This design was run with modified .lib files in place of the original ASAP7 PDK's. Gate delays, capacitances and power were changed (see the excerpt below), so these are not the results of the original ASAP7. The PDK's .lef, .gds and wire RC files are unchanged.

==> config.mk <==
export PLATFORM = asap7
export DESIGN_NAME = alu_sequencer
export DESIGN_NICKNAME = d
export VERILOG_FILES = /design/src/rtl/alu_sequencer.sv
export SDC_FILE = /design/constraint.sdc
export NUM_CORES = 1
export LEC_CHECK = 0
export BUFFER_PORTS_ARGS = -buffer_cell BUFx4_ASAP7_75t_R
export CORE_UTILIZATION = 50
export CORNER = TC
export DETAILED_ROUTE_END_ITERATION = 12
export HOLD_SLACK_MARGIN = 8.0
export PLACE_DENSITY = 0.81
export REMOVE_ABC_BUFFERS = 1
export SLEW_MARGIN = 20
export SYNTH_ARGS = -nofsm -noshare
export SYNTH_HDL_FRONTEND = slang
export SYNTH_SLANG_ARGS = --single-unit
export TC_NLDM_LIB_FILES = /design/modified/asap7sc7p5t_AO_RVT_TT_nldm_211120.lib /design/modified/asap7sc7p5t_INVBUF_RVT_TT_nldm_220122.lib /design/modified/asap7sc7p5t_OA_RVT_TT_nldm_211120.lib /design/modified/asap7sc7p5t_SIMPLE_RVT_TT_nldm_211120.lib /design/modified/asap7sc7p5t_SEQ_RVT_TT_nldm_220123.lib
==> constraint.sdc <==
# times in ps, capacitances in fF
create_clock -name clk -period 340 [get_ports clk]
set_clock_uncertainty 10 [all_clocks]
set_input_delay 51 -clock clk [delete_from_list [all_inputs] [get_ports clk]]
set_output_delay 51 -clock clk [all_outputs]
set_load 0.5 [all_outputs]
==> src/rtl/alu_sequencer.sv <==
// alu_sequencer: fetch/execute controller that walks a small instruction ROM,
// strobes an external ALU, handshakes operand loads and reports the result.
// Outputs are a pure decode of the registered state and instruction register.
module alu_sequencer #(
  parameter int MAX_STEPS = 32
) (
  input  logic       clk,
  input  logic       rst,
  input  logic       start,
  input  logic [1:0] prog_sel,
  output logic [1:0] prog,
  output logic [7:0] address,
  input  logic [7:0] instruction,
  output logic       alu_en,
  output logic [3:0] alu_op,
  output logic [1:0] alu_ra,
  output logic [1:0] alu_rb,
  output logic       load_req,
  output logic       load_sel,
  input  logic       load_ack,
  output logic       out_valid,
  output logic [1:0] out_reg,
  output logic       busy,
  output logic       done,
  output logic       error
);

  typedef enum logic [2:0] {
    S_IDLE      = 3'd0,
    S_FETCH     = 3'd1,
    S_EXEC      = 3'd2,
    S_WAIT_LOAD = 3'd3,
    S_DONE      = 3'd4,
    S_ERROR     = 3'd5
  } state_t;

  // Opcodes 0000..1000 are plain ALU operations (add .. mov).
  localparam logic [3:0] OP_LAST_ALU = 4'h8;
  localparam logic [3:0] OP_LDA      = 4'h9;
  localparam logic [3:0] OP_LDB      = 4'hA;
  localparam logic [3:0] OP_OUT      = 4'hB;

  // Step counter saturates at MAX_STEPS (<= 255), so eight bits suffice.
  localparam logic [7:0] STEP_LIMIT = 8'(MAX_STEPS);

  state_t     state_q, state_d;
  logic [1:0] prog_q,  prog_d;
  logic [7:0] addr_q,  addr_d;
  logic [7:0] ir_q,    ir_d;
  logic [7:0] step_q,  step_d;

  logic [3:0] opcode;
  logic [7:0] step_inc;
  logic       step_limit_hit;
  logic       is_alu_op;
  logic       is_load_op;

  assign opcode         = ir_q[7:4];
  assign step_inc       = step_q + 8'd1;
  assign step_limit_hit = (step_inc == STEP_LIMIT);
  assign is_alu_op      = (opcode <= OP_LAST_ALU);
  assign is_load_op     = (opcode == OP_LDA) || (opcode == OP_LDB);

  // Next-state logic: program control, instruction capture and step accounting.
  always_comb begin
    state_d = state_q;
    prog_d  = prog_q;
    addr_d  = addr_q;
    ir_d    = ir_q;
    step_d  = step_q;

    case (state_q)
      S_IDLE, S_DONE, S_ERROR: begin
        if (start) begin
          prog_d  = prog_sel;
          addr_d  = 8'd0;
          step_d  = 8'd0;
          state_d = S_FETCH;
        end
      end

      S_FETCH: begin
        ir_d    = instruction;
        state_d = S_EXEC;
      end

      S_EXEC: begin
        if (is_alu_op) begin
          // ALU instruction completes in this cycle.
          addr_d  = addr_q + 8'd1;
          step_d  = step_inc;
          state_d = step_limit_hit ? S_ERROR : S_FETCH;
        end else if (is_load_op) begin
          state_d = S_WAIT_LOAD;
        end else if (opcode == OP_OUT) begin
          // Address stays on the out instruction so it is visible afterwards.
          state_d = S_DONE;
        end else begin
          state_d = S_ERROR;
        end
      end

      S_WAIT_LOAD: begin
        // Load instruction completes on the cycle the operand is acknowledged.
        if (load_ack) begin
          addr_d  = addr_q + 8'd1;
          step_d  = step_inc;
          state_d = step_limit_hit ? S_ERROR : S_FETCH;
        end
      end

      default: begin
        state_d = S_IDLE;
      end
    endcase
  end

  // Output decode from registered state and the held instruction only.
  always_comb begin
    alu_en    = 1'b0;
    load_req  = 1'b0;
    load_sel  = 1'b0;
    out_valid = 1'b0;
    busy      = 1'b0;
    done      = 1'b0;
    error     = 1'b0;

    case (state_q)
      S_FETCH: begin
        busy = 1'b1;
      end
      S_EXEC: begin
        busy      = 1'b1;
        alu_en    = is_alu_op;
        out_valid = (opcode == OP_OUT);
      end
      S_WAIT_LOAD: begin
        busy     = 1'b1;
        load_req = 1'b1;
        load_sel = (opcode == OP_LDB);
      end
      S_DONE: begin
        done = 1'b1;
      end
      S_ERROR: begin
        error = 1'b1;
      end
      default: begin
        busy = 1'b0;
      end
    endcase
  end

  assign alu_op  = ir_q[7:4];
  assign alu_ra  = ir_q[3:2];
  assign alu_rb  = ir_q[1:0];
  assign out_reg = ir_q[3:2];
  assign prog    = prog_q;
  assign address = addr_q;

  // State registers with asynchronous clear back to an idle, quiet controller.
  always_ff @(posedge clk or posedge rst) begin
    if (rst) begin
      state_q <= S_IDLE;
      prog_q  <= 2'd0;
      addr_q  <= 8'd0;
      ir_q    <= 8'd0;
      step_q  <= 8'd0;
    end else begin
      state_q <= state_d;
      prog_q  <= prog_d;
      addr_q  <= addr_d;
      ir_q    <= ir_d;
      step_q  <= step_d;
    end
  end

endmodule

==> asap7_excerpts/config.mk <==
# From asap7/config.mk (excerpt)
# The design's config.mk overrides what is set with ?=.
export DONT_USE_CELLS          = *x1p*_ASAP7* *xp*_ASAP7*
export DONT_USE_CELLS          += SDF* ICG*
export IO_PLACER_H             ?= M4
export IO_PLACER_V             ?= M5
export MIN_ROUTING_LAYER       ?= M2
export MIN_CLK_ROUTING_LAYER   ?= M4
export MAX_ROUTING_LAYER       ?= M7
==> asap7_excerpts/tech.lef <==
# From asap7/lef/asap7_tech_1x_201209.lef (excerpt)
LAYER M2
  TYPE ROUTING ;
  DIRECTION HORIZONTAL ;
  WIDTH 0.018 ;
  PITCH 0.045 0.036 ;
END M2
LAYER M3
  TYPE ROUTING ;
  DIRECTION VERTICAL ;
  PITCH 0.036 ;
  WIDTH 0.018 ;
END M3
LAYER M4
  TYPE ROUTING ;
  DIRECTION HORIZONTAL ;
  PITCH 0.048 ;
  WIDTH 0.024 ;
END M4
LAYER M5
  TYPE ROUTING ;
  DIRECTION VERTICAL ;
  PITCH 0.048 ;
  WIDTH 0.024 ;
END M5
LAYER M6
  TYPE ROUTING ;
  DIRECTION HORIZONTAL ;
  PITCH 0.064 ;
  WIDTH 0.032 ;
END M6
LAYER M7
  TYPE ROUTING ;
  DIRECTION VERTICAL ;
  PITCH 0.064 ;
  WIDTH 0.032 ;
  TYPE ROUTING ;
  DIRECTION VERTICAL ;
END M7
# From asap7/lef/asap7sc7p5t_28_R_1x_220121a.lef (excerpt)
SITE asap7sc7p5t
  CLASS CORE ;
  SIZE 0.054 BY 0.270 ;
END asap7sc7p5t
==> asap7_excerpts/setRC.tcl <==
# From asap7/setRC.tcl (excerpt)
# kohm/um and fF/um, for estimates until the routed wires are extracted.
set_layer_rc -layer M2 -resistance 4.62311E-02 -capacitance 1.84542E-01
set_layer_rc -layer M3 -resistance 3.63251E-02 -capacitance 1.53955E-01
set_layer_rc -layer M4 -resistance 2.03083E-02 -capacitance 1.89434E-01
set_layer_rc -layer M5 -resistance 1.93005E-02 -capacitance 1.71593E-01
set_layer_rc -layer M6 -resistance 1.18619E-02 -capacitance 1.76146E-01
set_layer_rc -layer M7 -resistance 1.25311E-02 -capacitance 1.47030E-01
set_wire_rc -signal -resistance 3.23151E-02 -capacitance 1.73323E-01
set_wire_rc -clock -resistance 5.13971E-02 -capacitance 1.44549E-01
==> asap7_excerpts/modified/cells.lib <==
/* Modified .lib (not the original ASAP7 values) */
/* An excerpt, not the whole library; the values are the modified ones that the flow read. It holds,
   for a selection of cell families, the type with the most total area after synthesis (run 1). It
   also covers part of the worst setup path after layout (run 1). Some of that path's arcs have
   their delay table, with only the index points near the path's slews and loads. Further tables are
   examples, with their first few index points only. All files have the units and conditions of the
   first. Other cells, attributes and tables are omitted. */
/* /design/modified/asap7sc7p5t_AO_RVT_TT_nldm_211120.lib (modified) */
library (asap7sc7p5t_AO_RVT_TT_nldm_211120) {
  delay_model : table_lookup;
  capacitive_load_unit (1,ff);
  leakage_power_unit : "1pW";
  time_unit : "1ps";
  voltage_unit : "1V";
  input_threshold_pct_fall : 50;
  input_threshold_pct_rise : 50;
  nom_voltage : 0.7;
  output_threshold_pct_fall : 50;
  output_threshold_pct_rise : 50;
  slew_lower_threshold_pct_fall : 10;
  slew_lower_threshold_pct_rise : 10;
  slew_upper_threshold_pct_fall : 90;
  slew_upper_threshold_pct_rise : 90;
  lu_table_template (delay_template_7x7_x1) {
    variable_1 : input_net_transition;
    variable_2 : total_output_net_capacitance;
  }
  power_lut_template (power_template_7x7_x1) {
    variable_1 : input_transition_time;
    variable_2 : total_output_net_capacitance;
  }
  cell (AO21x1_ASAP7_75t_R) {
    area : 0.08748;
    leakage_power () {
      value : 116.48;
    }
    pin (Y) {
      direction : output;
      function : "(A1 * A2) + (B)";
      max_capacitance : 46.08;
      timing () {
        related_pin : "A1";
        timing_sense : positive_unate;
        timing_type : combinational;
        cell_rise (delay_template_7x7_x1) {
          index_1 ("5, 10");
          index_2 ("0.72, 1.44, 2.88");
          values ( \
            "24.9062, 29.7946, 38.6774", \
            "26.5611, 31.4472, 40.3219" \
          );
        }
      }
      internal_power () {
        related_pin : "B";
        when : "(!A1 * !A2)";
        rise_power (power_template_7x7_x1) {
          index_1 ("5, 10, 20");
          index_2 ("0.72, 1.44, 2.88");
          values ( \
            "0.0586218, 0.0609731, 0.0628981", \
            "0.056209, 0.0584275, 0.0604232", \
            "0.0538449, 0.0557146, 0.0582332" \
          );
        }
      }
    }
    pin (A1) {
      direction : input;
      capacitance : 0.489302;
    }
    pin (A2) {
      direction : input;
      capacitance : 0.501618;
    }
    pin (B) {
      direction : input;
      capacitance : 0.502249;
    }
  }
}
/* /design/modified/asap7sc7p5t_INVBUF_RVT_TT_nldm_220122.lib (modified) */
library (asap7sc7p5t_INVBUF_RVT_TT_nldm_211120) {
  lu_table_template (delay_template_7x7_x1) {
    variable_1 : input_net_transition;
    variable_2 : total_output_net_capacitance;
  }
  cell (BUFx2_ASAP7_75t_R) {
    area : 0.0729;
    leakage_power () {
      value : 66.8487;
    }
    pin (Y) {
      direction : output;
      function : "A";
      max_capacitance : 92.16;
    }
    pin (A) {
      direction : input;
      capacitance : 0.395366;
    }
  }
  cell (BUFx6f_ASAP7_75t_R) {
    area : 0.1458;
    pin (Y) {
      direction : output;
      function : "A";
      max_capacitance : 184.32;
      timing () {
        related_pin : "A";
        timing_sense : positive_unate;
        timing_type : combinational;
        cell_rise (delay_template_7x7_x1) {
          index_1 ("20, 40");
          index_2 ("2.88, 5.76");
          values ( \
            "30.969, 34.7476", \
            "38.7952, 42.6894" \
          );
        }
      }
    }
    pin (A) {
      direction : input;
      capacitance : 0.890124;
    }
  }
  cell (INVx1_ASAP7_75t_R) {
    area : 0.04374;
    leakage_power () {
      value : 45.0197;
    }
    pin (Y) {
      direction : output;
      function : "!A";
      max_capacitance : 46.08;
    }
    pin (A) {
      direction : input;
      capacitance : 0.483544;
    }
  }
  cell (INVx2_ASAP7_75t_R) {
    area : 0.05832;
    pin (Y) {
      direction : output;
      function : "!A";
      max_capacitance : 92.16;
      timing () {
        related_pin : "A";
        timing_sense : negative_unate;
        timing_type : combinational;
        cell_rise (delay_template_7x7_x1) {
          index_1 ("20, 40");
          index_2 ("1.44, 2.88");
          values ( \
            "11.6242, 15.5602", \
            "15.6123, 21.0877" \
          );
        }
      }
    }
    pin (A) {
      direction : input;
      capacitance : 0.930392;
    }
  }
}
/* /design/modified/asap7sc7p5t_OA_RVT_TT_nldm_211120.lib (modified) */
library (asap7sc7p5t_OA_RVT_TT_nldm_211120) {
  lu_table_template (delay_template_7x7_x1) {
    variable_1 : input_net_transition;
    variable_2 : total_output_net_capacitance;
  }
  power_lut_template (power_template_7x7_x1) {
    variable_1 : input_transition_time;
    variable_2 : total_output_net_capacitance;
  }
  cell (OA21x2_ASAP7_75t_R) {
    area : 0.10206;
    leakage_power () {
      value : 149.37;
    }
    pin (Y) {
      direction : output;
      function : "(A1 * B) + (A2 * B)";
      max_capacitance : 92.16;
      timing () {
        related_pin : "A1";
        timing_sense : positive_unate;
        timing_type : combinational;
        cell_rise (delay_template_7x7_x1) {
          index_1 ("5, 10, 20");
          index_2 ("1.44, 2.88, 5.76");
          values ( \
            "21.0349, 24.7127, 31.0961", \
            "22.5516, 26.2269, 32.6024", \
            "25.8528, 29.4723, 35.859" \
          );
        }
      }
      internal_power () {
        related_pin : "B";
        when : "(!A1 * A2)";
        rise_power (power_template_7x7_x1) {
          index_1 ("5, 10");
          index_2 ("1.44, 2.88");
          values ( \
            "0.120142, 0.125948", \
            "0.117581, 0.123212" \
          );
        }
      }
    }
    pin (A1) {
      direction : input;
      capacitance : 0.427107;
    }
    pin (A2) {
      direction : input;
      capacitance : 0.450366;
    }
    pin (B) {
      direction : input;
      capacitance : 0.440944;
    }
  }
}
/* /design/modified/asap7sc7p5t_SIMPLE_RVT_TT_nldm_211120.lib (modified) */
library (asap7sc7p5t_SIMPLE_RVT_TT_nldm_211120) {
  lu_table_template (delay_template_7x7_x1) {
    variable_1 : input_net_transition;
    variable_2 : total_output_net_capacitance;
  }
  cell (AND2x4_ASAP7_75t_R) {
    area : 0.1458;
    pin (Y) {
      direction : output;
      function : "(A * B)";
      max_capacitance : 184.32;
      timing () {
        related_pin : "A";
        timing_sense : positive_unate;
        timing_type : combinational;
        cell_rise (delay_template_7x7_x1) {
          index_1 ("5, 10, 20");
          index_2 ("2.88, 5.76, 11.52");
          values ( \
            "25.1608, 29.9035, 38.1881", \
            "26.7596, 31.5118, 39.7963", \
            "29.7523, 34.4858, 42.7808" \
          );
        }
      }
    }
    pin (A) {
      direction : input;
      capacitance : 1.16601;
    }
    pin (B) {
      direction : input;
      capacitance : 1.12452;
    }
  }
  cell (AND3x1_ASAP7_75t_R) {
    area : 0.08748;
    leakage_power () {
      value : 58.4408;
    }
    pin (Y) {
      direction : output;
      function : "(A * B * C)";
      max_capacitance : 46.08;
    }
    pin (A) {
      direction : input;
      capacitance : 0.672321;
    }
    pin (B) {
      direction : input;
      capacitance : 0.630437;
    }
    pin (C) {
      direction : input;
      capacitance : 0.629611;
    }
  }
  cell (AND4x1_ASAP7_75t_R) {
    area : 0.10206;
    pin (Y) {
      direction : output;
      function : "(A * B * C * D)";
      max_capacitance : 46.08;
      timing () {
        related_pin : "C";
        timing_sense : positive_unate;
        timing_type : combinational;
        cell_rise (delay_template_7x7_x1) {
          index_1 ("20, 40, 80");
          index_2 ("0.72, 1.44");
          values ( \
            "42.2042, 47.6777", \
            "46.6158, 52.1407", \
            "53.351, 59.0264" \
          );
        }
      }
    }
    pin (A) {
      direction : input;
      capacitance : 0.677867;
    }
    pin (B) {
      direction : input;
      capacitance : 0.629874;
    }
    pin (C) {
      direction : input;
      capacitance : 0.626207;
    }
    pin (D) {
      direction : input;
      capacitance : 0.647268;
    }
  }
  cell (NAND2x1_ASAP7_75t_R) {
    area : 0.08748;
    leakage_power () {
      value : 60.2154;
    }
    pin (Y) {
      direction : output;
      function : "(!A) + (!B)";
      max_capacitance : 46.08;
      timing () {
        related_pin : "A";
        timing_sense : negative_unate;
        timing_type : combinational;
        cell_rise (delay_template_7x7_x1) {
          index_1 ("5, 10, 20");
          index_2 ("0.72, 1.44, 2.88");
          values ( \
            "10.2733, 13.2079, 18.9316", \
            "11.9716, 15.0025, 20.707", \
            "15.5932, 18.567, 24.3422" \
          );
        }
      }
    }
    pin (A) {
      direction : input;
      capacitance : 0.841656;
    }
    pin (B) {
      direction : input;
      capacitance : 0.841781;
    }
  }
  cell (NOR2x1_ASAP7_75t_R) {
    area : 0.08748;
    leakage_power () {
      value : 48.4171;
    }
    pin (Y) {
      direction : output;
      function : "(!A * !B)";
      max_capacitance : 46.08;
      timing () {
        related_pin : "A";
        timing_sense : negative_unate;
        timing_type : combinational;
        cell_rise (delay_template_7x7_x1) {
          index_1 ("5, 10");
          index_2 ("0.72, 1.44");
          values ( \
            "12.155, 15.8294", \
            "14.1242, 17.8276" \
          );
        }
      }
    }
    pin (A) {
      direction : input;
      capacitance : 0.781061;
    }
    pin (B) {
      direction : input;
      capacitance : 0.7934;
    }
  }
  cell (OR3x1_ASAP7_75t_R) {
    area : 0.08748;
    leakage_power () {
      value : 70.1384;
    }
    pin (Y) {
      direction : output;
      function : "(A) + (B) + (C)";
      max_capacitance : 46.08;
      timing () {
        related_pin : "A";
        timing_sense : positive_unate;
        timing_type : combinational;
        cell_rise (delay_template_7x7_x1) {
          index_1 ("5, 10");
          index_2 ("0.72, 1.44, 2.88");
          values ( \
            "20.6223, 25.3657, 34.3801", \
            "23.2196, 27.9541, 36.9827" \
          );
        }
      }
    }
    pin (A) {
      direction : input;
      capacitance : 0.609254;
    }
    pin (B) {
      direction : input;
      capacitance : 0.569654;
    }
    pin (C) {
      direction : input;
      capacitance : 0.569948;
    }
  }
  cell (TIEHIx1_ASAP7_75t_R) {
    area : 0.04374;
    leakage_power () {
      value : 0.534868;
    }
    pin (H) {
      direction : output;
      function : "1";
    }
  }
  cell (XNOR2x2_ASAP7_75t_R) {
    area : 0.16038;
    leakage_power () {
      value : 158.48;
    }
    pin (Y) {
      direction : output;
      function : "(A * B) + (!A * !B)";
      max_capacitance : 92.16;
      timing () {
        related_pin : "A";
        timing_sense : positive_unate;
        timing_type : combinational;
        when : "B";
        cell_rise (delay_template_7x7_x1) {
          index_1 ("5, 10, 20");
          index_2 ("1.44, 2.88, 5.76");
          values ( \
            "31.9521, 37.3444, 46.6048", \
            "33.6367, 39.0284, 48.2907", \
            "36.917, 42.2908, 51.5186" \
          );
        }
      }
    }
    pin (A) {
      direction : input;
      capacitance : 0.943475;
    }
    pin (B) {
      direction : input;
      capacitance : 0.912138;
    }
  }
}
/* /design/modified/asap7sc7p5t_SEQ_RVT_TT_nldm_220123.lib (modified) */
library (asap7sc7p5t_SEQ_RVT_TT_nldm_220123) {
  lu_table_template (delay_template_7x7) {
    variable_1 : input_net_transition;
    variable_2 : total_output_net_capacitance;
  }
  power_lut_template (passive_power_template_7x1) {
    variable_1 : input_transition_time;
  }
  cell (DFFASRHQNx1_ASAP7_75t_R) {
    area : 0.37908;
    leakage_power () {
      value : 302.983;
    }
    pin (QN) {
      direction : output;
      function : "IQN";
      max_capacitance : 46.08;
      timing () {
        related_pin : "CLK";
        timing_sense : non_unate;
        timing_type : rising_edge;
        cell_fall (delay_template_7x7) {
          index_1 ("20, 40, 80");
          index_2 ("1.44, 2.88, 5.76");
          values ( \
            "65.7456, 75.1984, 89.1672", \
            "71.6372, 81.0929, 95.0658", \
            "80.1841, 89.6425, 103.619" \
          );
        }
      }
    }
    pin (CLK) {
      direction : input;
      capacitance : 0.439754;
      internal_power () {
        when : "(!D * !RESETN * !SETN * !QN)";
        rise_power (passive_power_template_7x1) {
          index_1 ("5, 10, 20");
          values ( \
            "0.18157, 0.179593, 0.176275" \
          );
        }
      }
    }
    pin (D) {
      direction : input;
      capacitance : 0.533595;
    }
    pin (RESETN) {
      direction : input;
      capacitance : 0.7028;
    }
    pin (SETN) {
      direction : input;
      capacitance : 1.02548;
    }
    ff (IQN,IQNN) {
      clear : "!SETN";
      clocked_on : "CLK";
      next_state : "!D";
      preset : "!RESETN";
    }
  }
}
Results with the modified .lib:
# Use of the excerpt's cells after synthesis (run 1)

Instances and area:

| cell             | number | total area (µm²) |
|---|---|---|
| DFFASRHQNx1      | 29     | 10.993 |
| AO21x1           | 18     | 1.575 |
| OA21x2           | 15     | 1.531 |
| INVx1            | 27     | 1.181 |
| NAND2x1          | 11     | 0.962 |
| AND3x1           | 9      | 0.787 |
| BUFx2            | 10     | 0.729 |
| BUFx6f           | 5      | 0.729 |
| NOR2x1           | 7      | 0.612 |
| OR3x1            | 5      | 0.437 |
| AND4x1           | 2      | 0.204 |
| XNOR2x2          | 1      | 0.160 |
| INVx2            | 1      | 0.058 |
| TIEHIx1          | 1      | 0.044 |
| other types (21) | 50     | 5.788 |
| all cells        | 191    | 25.792 |

# Cell delays on the worst setup path of the routed design (run 1)

Loads are pin plus wire capacitance. Wire resistance can move a delay away from a plain table lookup.

Path kind: flip-flop to output port
Launch clock arrival: 78.1 ps

Arcs:

| cell        | arc       | transitions  | wire delay to the input (ps) | slew at the input (ps) | load (fF) | arc delay (ps) | output arrival (ps) |
|---|---|---|---|---|---|---|---|
| DFFASRHQNx1 | CLK to QN | rise to fall | 0.0                          | 44.3                   | 1.97      | 76.0           | 154.1 |
| INVx2       | A to Y    | fall to rise | 0.2                          | 33.6                   | 2.37      | 17.5           | 171.8 |
| BUFx6f      | A to Y    | rise to rise | 0.2                          | 20.2                   | 3.45      | 31.7           | 203.7 |
| AND2x4      | A to Y    | rise to rise | 0.4                          | 15.2                   | 5.94      | 32.6           | 236.7 |
| AND4x1      | C to Y    | rise to rise | 0.9                          | 25.1                   | 1.16      | 46.6           | 284.2 |
| BUFx6f      | A to Y    | rise to rise | 0.2                          | 24.3                   | 0.69      | 29.8           | 314.1 |

Arrival time: 314.2 ps
Required time: 279.0 ps
Slack: -35.2 ps

Results with the modified .lib:
==> results of run 1 <==
-- critical path, delay by kind of cell, from the launching register on --
kind | cells | cell delay [ps]
buffers and inverters | 3 | 79
and+or+nand+nor | 2 | 79
DFF | 1 | 76
-- registers in the layout, indices dropped and copies added (netlist names) --
signal / count
address: 8
ir_q: 8
state_q: 3
prog: 2
step_q: 8
-- kinds of logic after synthesis --
logic type	count (synthesis)	share of synthesized area [%]
other	1	0.170
flip-flops	29	42.6
AND/OR/NAND/NOR	54	19.9
XOR/XNOR	1	0.622
buffers and inverters	53	14.1
AO/OA/AOI/OAI	53	22.6
-- metrics by stage --
stage | cell area (um^2) | TNS [ps] | hold WS (ps) | total power [mW] | instances
floorplan | 24.7 | -259 | 44.5 | 0.260 | 195
global placement | 33.1 | -2.15 | 46.5 | 0.397 | 306
detailed placement | 33.1 | -22.3 | 48.2 | 0.400 | 306
CTS | 36.9 | -169 | 19.8 | 0.547 | 335
global route | 37.8 | -416 | 11.7 | 0.586 | 340
finish | 37.8 | -247 | 13.1 | 0.566 | 340
-- layout by cell type, fill, tap and decap left out, types with 3 or more instances in the layout --
cell / instances
BUFx6f: 39
BUFx4: 34
DFFASRHQNx1: 29
TIEHIx1: 29
INVx1: 24
AO21x1: 18
OA21x2: 15
BUFx2: 15
NAND2x1: 10
AND3x1: 8
NOR2x1: 7
AND2x2: 6
OR3x1: 5
AO32x1: 5
AOI21x1: 4
INVx3: 3
OA211x2: 3
OR4x1: 3
OR2x2: 3
-- routing by layer --
metal / GRT usage, % / vias to the layer above
M3: 16.3 / 137
M6: 0 / 0
M1: - / 792
M2: 17.1 / 1121
M4: 2.92 / 23
M5: 2.20 / 0
M7: 0 / -
-- cell type report --
type	instances	area (um^2)	share of cell area, %
Sequential cell	29	11.0	29.0
Tap cell	52	1.52	4.01
Clock buffer	8	1.04	2.73
Timing Repair Buffer	83	9.86	26.0
Multi-Input combinational cell	110	11.8	31.2
Tie cell	29	1.27	3.35
Inverter	29	1.39	3.66
-- repair_timing --
| item | CTS | global route |
|---|---|---|
| endpoints found under the hold margin | 8 | 7 |
| pin swaps | 8 | 6 |
| gates cloned | 2 | 1 |
| setup buffers | 11 | 1 |
| hold buffers | 8 | 1 |
| setup endpoints to repair | 14 | 27 |
| gates resized for setup | 17 | 6 |
-- power by group --
group          switching [mW]  internal (mW)  leakage, nW
registers              0.0208         0.0817         4.90
clock network          0.0338         0.0555        0.668
logic                   0.160          0.214         17.2
-- path summary, 6_finish.rpt --
path / slack (ps) / end / from / cells past startpoint
min in group clk: 23 / ir_q[5] / instruction[5] / 3
max reg2reg: -24 / step_q[3] / state_q[1] / 8
max in group asynchronous: 176 / state_q[2] / rst / 5
min: 13 / address[7] / rst / 3
min reg2reg: 46 / address[7] / address[7] / 1
max: -35 / out_valid / state_q[1] / 5
==> flow_summary.json, run 1 <==
{
  "status": "finished with violations",
  "violations": "negative setup slack",
  "row_count": 26,
  "peakVddDrop_uv": 4100,
  "cts.clk_slew.worst_paths_ps": 47,
  "yosys.cell_types.count": 35,
  "gp_congestion": 0.531,
  "period_needed_ps": 375,
  "crit_type": "reg -> out",
  "cts.path.max_buffers": 2,
  "routedWlPerCell_um": 1.60,
  "hold_class": "in -> async",
  "yosys.area.top_type_share_pct": 42.6,
  "synth_common_cells": "DFFASRHQNx1 (29), INVx1 (27), AO21x1 (18)",
  "cts.root.buffer_cell": "BUFx2",
  "drt_iter0_drc": 41,
  "cts_sinks": 29,
  "die_w_um": 9.18,
  "drt-total-wl_um": 545,
  "p_leak_nw": 22.8,
  "synth_area_leaders": "DFFASRHQNx1 (43%), AO21x1 (6.1%), OA21x2 (5.9%)",
  "slew_headroom_pct": 78.3,
  "dr_wl_m4_um": 48,
  "slowest_delay_ps": 76,
  "area_growth_syn_to_layout_pct": 46.7,
  "critPathMaxFanout": 7,
  "syn_inst": 191,
  "topRoutingLayerUsed": "M5",
  "rsz0062_at_grt": "yes",
  "utilization_pct": 75.6,
  "crit_chain": "INVx2, BUFx6f, AND2x4, AND4x1, BUFx6f",
  "die-height_um": 9.18,
  "fill_cells": 208,
  "crit_top_cell": "BUFx6f",
  "grt_max_degree": 30,
  "io_pins": 41,
  "drv_slew": 0,
  "place_ws_ps": -6.44,
  "fp.dieArea_um2": 84.3,
  "mappedNetlistArea_um2": 25.8,
  "drtPass1Iterations": 4,
  "synth_area_per_cell_um2": 0.135,
  "wl_m3_um": 281,
  "track_usage_pct": 7.95,
  "synth.largest_area_cell": "DFFASRHQNx1",
  "overflow": 0,
  "m2Wirelength_um": 201,
  "grt_pass1_wl_um": 873,
  "seq_area_frac_synth_pct": 42.6,
  "portBuffers": 40,
  "max_freq_ghz": 2.67,
  "start_util_pct": 51.5,
  "core-area_um2": 50.0,
  "crit_required_ps": 279,
  "worst_slack_ps": -35.2,
  "synth_warnings": 1,
  "maxCapViolations": 0,
  "finalCritPeriodShare_pct": 110,
  "crit_arrival_ps": 314,
  "hpwl_um": 352,
  "via_per_inst": 6.10,
  "crit_path_top_delay_cell": "DFFASRHQNx1",
  "end_kind": "output pin",
  "cts_tree": "done",
  "clock_latency_ps": 80,
  "num-nets-final": 301,
  "dr_total_vias": 2073,
  "drive_above_1_share_pct": 47.2,
  "synth_most_common_cell": "DFFASRHQNx1",
  "worstMarginPinSlew_ps": 69.3,
  "powerDensity_nw_per_um2": 14900,
  "h-tree-depth": 2,
  "synth_seq_cells": 29,
  "ant_nets": 0,
  "synthArstFlopShare_pct": 100,
  "crit_path_start_kind": "flop",
  "diodes": 0,
  "grt_pass1_vias": 1875,
  "drc": 0,
  "setup_viol": 15,
  "timing.final.hold_violations": 0,
  "synthFlopType": "DFFASRHQNx1",
  "cts_buffers": 5
}
No activity file was read; power rests on OpenSTA's default activity.
==> run 2: changes to the inputs <==
--- a/config.mk
+++ b/config.mk
@@ -5,8 +5,9 @@
 export SDC_FILE = /design/constraint.sdc
 export NUM_CORES = 1
 export LEC_CHECK = 0
+export ABC_AREA = 1
 export BUFFER_PORTS_ARGS = -buffer_cell BUFx4_ASAP7_75t_R
-export CORE_UTILIZATION = 50
+export CORE_UTILIZATION = 51
 export CORNER = TC
 export DETAILED_ROUTE_END_ITERATION = 12
 export HOLD_SLACK_MARGIN = 8.0
Results with the modified .lib:
==> run 2 against run 1 <==
Against the previous run:
- the flow still finishes with violations (negative setup slack)
- die area rose by 11%
- final area grew 8.9%
- synthesized cell count rose by 24%
- hold slack worse by 5.1 ps
- cell count increased by 14%
- routed wire length grew 7.3%
- global-route usage decreased by 0.052 points
- sequential cell count did not move
- clock power decreased by 3.6%
==> flow_summary.json, run 2 <==
{
  "p_leak_nw": 24.0,
  "slew_headroom_pct": 72.9,
  "mappedNetlistArea_um2": 29.9,
  "end_kind": "output pin",
  "cts_tree": "done",
  "clock_latency_ps": 82,
  "hpwl_um": 376,
  "via_per_inst": 5.70,
  "io_pins": 41,
  "cts.clk_slew.worst_paths_ps": 51,
  "synth.largest_area_cell": "DFFASRHQNx1",
  "topRoutingLayerUsed": "M5",
  "row_count": 28,
  "syn_inst": 236,
  "cts_buffers": 5,
  "rsz0062_at_grt": "yes",
  "h-tree-depth": 2,
  "synth_most_common_cell": "NAND2x1",
  "utilization_pct": 71.6,
  "maxCapViolations": 0,
  "setup_viol": 5,
  "critPathLaunch": "state_q[0]",
  "drive_above_1_share_pct": 33.0,
  "powerDensity_nw_per_um2": 13600,
  "p_switching_mw": 0.260,
  "grt_max_degree": 33,
  "wl_m3_um": 304,
  "area_growth_syn_to_layout_pct": 37.8,
  "start_util_pct": 52.0,
  "mostFrequentLayoutCell": "NAND2x1",
  "worstMarginPinSlew_ps": 86.7,
  "fp.dieArea_um2": 93.3,
  "yosys.area.top_type_share_pct": 36.7,
  "m2Wirelength_um": 193,
  "cts_sinks": 29,
  "gp_congestion": 0.538,
  "synth_seq_cells": 29,
  "swShare_pct": 46.5,
  "synthFlopType": "DFFASRHQNx1",
  "final_cell_mix": "NAND2x1 (55), INVx1 (40), BUFx4 (33), OAI21x1 (30)",
  "whs_ps": 7.95,
  "multiInputGateArea_um2": 15.9,
  "track_usage_pct": 7.90,
  "synth_warnings": 1,
  "fill_cells": 289,
  "finalCritPeriodShare_pct": 105,
  "portBuffers": 40,
  "crit_type": "reg -> out",
  "grt_pass1_vias": 2167,
  "max_freq_ghz": 2.81,
  "synth_area_leaders": "DFFASRHQNx1 (37%), NAND2x1 (16%), OAI21x1 (12%)",
  "peakVddDrop_uv": 3700,
  "routedWlPerCell_um": 1.50,
  "seq_area_frac_synth_pct": 36.7,
  "yosys.cell_types.count": 26,
  "dr_total_vias": 2217,
  "drtPass1Iterations": 4,
  "ant_nets": 0,
  "cellInternalPower_mw": 0.300,
  "drc": 0,
  "worst_slack_ps": -15.5,
  "diodes": 0,
  "core-area_um2": 57.6,
  "dr_wl_m4_um": 47,
  "regArea_um2": 11.0,
  "drt-total-wl_um": 585,
  "num-nets-final": 346,
  "critPathMaxFanout": 5,
  "drv_slew": 0,
  "p_comb_share_pct": 65.5,
  "cts.path.max_buffers": 2,
  "die_w_um": 9.66,
  "reg2reg_from": "state_q[0]",
  "drt_iter0_drc": 16,
  "overflow": 0,
  "synthArstFlopShare_pct": 100,
  "period_needed_ps": 356,
  "p_seq_share_pct": 19.1,
  "die-height_um": 9.66,
  "crit_required_ps": 279,
  "hold_class": "in -> async",
  "p_clk_share_pct": 15.4,
  "status": "finished with violations",
  "synth_common_cells": "NAND2x1 (56), INVx1 (46), OAI21x1 (30)",
  "violations": "negative setup slack",
  "synth_area_per_cell_um2": 0.127,
  "crit_arrival_ps": 295,
  "timing.final.hold_violations": 0,
  "cts.root.buffer_cell": "BUFx2",
  "grt_pass1_wl_um": 923,
  "crit_path_start_kind": "flop"
}
## run 2: kinds of logic after synthesis
kind of cell,share of synthesized area (%)
other cells,0.146
simple gates,30.2
buf+inv,12.6
compound gates,18.8
xor+xnor,1.61
flops,36.7
## run 2: cell type report
class                           instances  share of cell area, %
Multi-Input combinational cell        147                   38.6
Sequential cell                        29                   26.7
Timing Repair Buffer                   69                   19.2
Inverter                               51                   6.01
Tap cell                               56                   3.96
Tie cell                               29                   3.08
Clock buffer                            6                   1.94
Clock inverter                          2                  0.530
## run 2: timing repair
action                                  CTS  global route
setup buffers                             7             9
hold endpoints to repair                  9             0
resized for setup                        14            13
hold buffers                              9             0
endpoints found under the setup margin    5            23
pin swaps                                20             5
cloned                                    0             3
## run 2: stage by stage
stage | instances | power [mW] | worst slack (ps) | instance area [um^2] | setup TNS, ps
2_1_floorplan | 253 | 0.281 | 17.8 | 29.7 | 0
3_3_place_gp | 353 | 0.368 | 29.1 | 36.0 | 0
3_5_place_dp | 353 | 0.371 | 23.7 | 36.0 | 0
4_1_cts | 377 | 0.495 | -20.5 | 39.1 | -172
5_1_grt | 389 | 0.586 | -27.2 | 41.2 | -137
6_report | 389 | 0.560 | -15.5 | 41.2 | -54.1
## run 2: per-layer routing
layer	GRT usage [%]	vias up
M1	-	885
M2	16.3	1166
M3	15.8	129
M4	2.18	37
M5	4.45	0
M6	0	0
M7	0	-
## run 2: power groups by stage
stage / Clock [mW] / Combinational, mW / Sequential (mW)
2_1_floorplan: 0 / 0.171 / 0.110
3_3_place_gp: 0 / 0.257 / 0.111
3_5_place_dp: 0 / 0.259 / 0.112
4_1_cts: 0.0869 / 0.301 / 0.107
5_1_grt: 0.0894 / 0.387 / 0.109
6_report: 0.0861 / 0.367 / 0.107
## run 2: path summary, 6_finish.rpt
path                       slack, ps  cells past startpoint    endpoint
max reg2reg                        9                      9  address[5]
max                              -16                      6      alu_en
max in group asynchronous        280                      3   step_q[2]
min reg2reg                       57                      2     ir_q[2]
min in group clk                  13                      3     prog[0]
min                                8                      3     ir_q[4]
## run 2: critical path, cell delays in order, from the launching register on
cell and delay (ps):
DFFASRHQNx1 89, BUFx6f 45, NAND3x2 21, INVx2 10, NAND2x1 10, INVx1 11, BUFx6f 26
==> run 3: changes to the inputs <==
--- a/config.mk
+++ b/config.mk
@@ -7,11 +7,11 @@
 export LEC_CHECK = 0
 export ABC_AREA = 1
 export BUFFER_PORTS_ARGS = -buffer_cell BUFx4_ASAP7_75t_R
-export CORE_UTILIZATION = 51
+export CORE_UTILIZATION = 25
 export CORNER = TC
 export DETAILED_ROUTE_END_ITERATION = 12
 export HOLD_SLACK_MARGIN = 8.0
-export PLACE_DENSITY = 0.81
+export PLACE_DENSITY = 0.48
 export REMOVE_ABC_BUFFERS = 1
 export SLEW_MARGIN = 20
 export SYNTH_ARGS = -nofsm -noshare
Results with the modified .lib:
==> run 3 against run 2 <==
Against the previous run:
- the run still ends with negative setup slack unresolved
- highest routed layer unchanged
- largest cell class unchanged
- register-to-register slack better by 10 ps
- combinational power down 14%
- final area down 1.8%
- critical endpoint is now load_sel
- core utilization down 37 points
- die area up 79%
- count of clock-buffer cells in the layout up 1
- sequential share of layout area up 0.49 points
- via count down 3.1%
- sequential cell count unchanged
- setup slack worse by 3.5 ps
- clock power up 18%
==> flow_summary.json, run 3 (same netlist as run 2, synthesis figures left out) <==
{
  "hpwl_um": 415,
  "overflow": 0,
  "crit_arrival_ps": 298,
  "drtPass1Iterations": 3,
  "critPathMaxFanout": 5,
  "finalCritPeriodShare_pct": 106,
  "worst_slack_ps": -19.0,
  "utilization_pct": 34.4,
  "fp.dieArea_um2": 167,
  "io_pins": 41,
  "crit_top_cell": "INVx2",
  "slowest_delay_ps": 93,
  "whs_ps": 11.9,
  "hold_class": "in -> reg",
  "via_per_inst": 5.32,
  "placed_area_um2": 36.7,
  "dr_total_vias": 2148,
  "slew_headroom_pct": 50.4,
  "final_cell_mix": "NAND2x1 (56), INVx1 (40), BUFx4 (39), OAI21x1 (30)",
  "die-height_um": 12.9,
  "start_util_pct": 25.4,
  "placed_cells": 377,
  "gp_congestion": 0.527,
  "stdcell_count": 404,
  "row_count": 40,
  "max_freq_ghz": 2.79,
  "clock_latency_ps": 87,
  "status": "finished with violations",
  "drt-total-wl_um": 579,
  "h-tree-depth": 2,
  "crit_path_start_kind": "flop",
  "crit_required_ps": 279,
  "grt_pass1_wl_um": 926,
  "drt_iter0_drc": 25,
  "area_growth_syn_to_layout_pct": 35.3,
  "ant_nets": 0,
  "cts.clk_slew.worst_paths_ps": 31,
  "maxCapViolations": 0,
  "die_w_um": 12.9,
  "worstMarginPinSlew_ps": 159,
  "peakVddDrop_uv": 5300,
  "diodes": 0,
  "cts.root.buffer_cell": "BUFx4",
  "core-area_um2": 118,
  "end_kind": "output pin",
  "crit_type": "reg -> out",
  "p_leak_nw": 22.8,
  "violations": "negative setup slack",
  "mostFrequentLayoutCell": "NAND2x1",
  "cts.path.max_buffers": 2,
  "cts_tree": "done",
  "rsz0062_at_grt": "yes",
  "num-nets-final": 337,
  "crit_chain": "INVx2, NAND3x1, INVx2, AND4x1, BUFx6f",
  "timing.final.hold_violations": 0,
  "period_needed_ps": 359,
  "drive_above_1_share_pct": 30.6,
  "setup_viol": 5,
  "cts_sinks": 29,
  "cts_buffers": 5,
  "grt_max_degree": 33,
  "fin_area_um2": 40.5,
  "drv_slew": 0,
  "track_usage_pct": 4.30,
  "routedWlPerCell_um": 1.43,
  "grt_pass1_vias": 2140,
  "reg2reg_setup_slack_ps": 19,
  "drc": 0,
  "powerDensity_nw_per_um2": 13000,
  "crit_path_top_delay_cell": "DFFASRHQNx1",
  "portBuffers": 40
}
==> run 3: worst paths after layout <==
kind | from | to | cells past startpoint
worst min register to register | ir_q[2] | ir_q[2] | 2
worst max-delay path | state_q[0] | load_sel | 5
worst min-delay path | start | prog[0] | 3
max in group asynchronous | rst | address[5] | 4
worst max register to register | state_q[2] | address[0] | 7
min in group asynchronous | rst | ir_q[1] | 3
==> run 3: through the flow <==
step	setup TNS [ps]	power (mW)	setup slack, ps
global route	-120	0.553	-30.5
floorplan	0	0.281	17.8
global placement	0	0.375	24.9
CTS	-63.8	0.511	-18.2
detailed placement	0	0.376	18.5
finish	-48.9	0.526	-19.0
==> run 3: critical path, delay by kind of cell (launching register included) <==
kind | cells | cell delay (ps)
and+or+nand+nor | 2 | 56
buffers and inverters | 3 | 63
DFF | 1 | 93
==> run 3: power breakdown <==
part,internal (mW),switching (mW)
sequential,0.0818,0.0274
combinational,0.138,0.176
clock,0.0647,0.0378
==> run 3: cell type report <==
type	count	area, um^2
Tap cell	80	2.33
Clock buffer	7	1.09
Fill cell	609	77.3
Inverter	51	2.48
Sequential cell	29	11.0
Tie cell	29	1.27
Multi-Input combinational cell	145	15.5
Timing Repair Buffer	62	6.77
Clock inverter	1	0.102
==> run 3: layer usage <==
layer	up-vias	global-route usage [%]	wire, um
M2	1179	8.75	232
M4	38	1.29	26
M7	-	0	0
M5	0	2.10	33
M6	0	0	0
M1	865	-	-
M3	66	8.91	287
==> run 3: repair_timing <==
action                                  CTS  global route
gates resized for setup                  13             8
endpoints found under the setup margin    6            23
hold endpoints to repair                 23             0
pin swaps                                 4             3
setup buffers                             6             2
hold buffers                             10             0
cloned                                    0             1
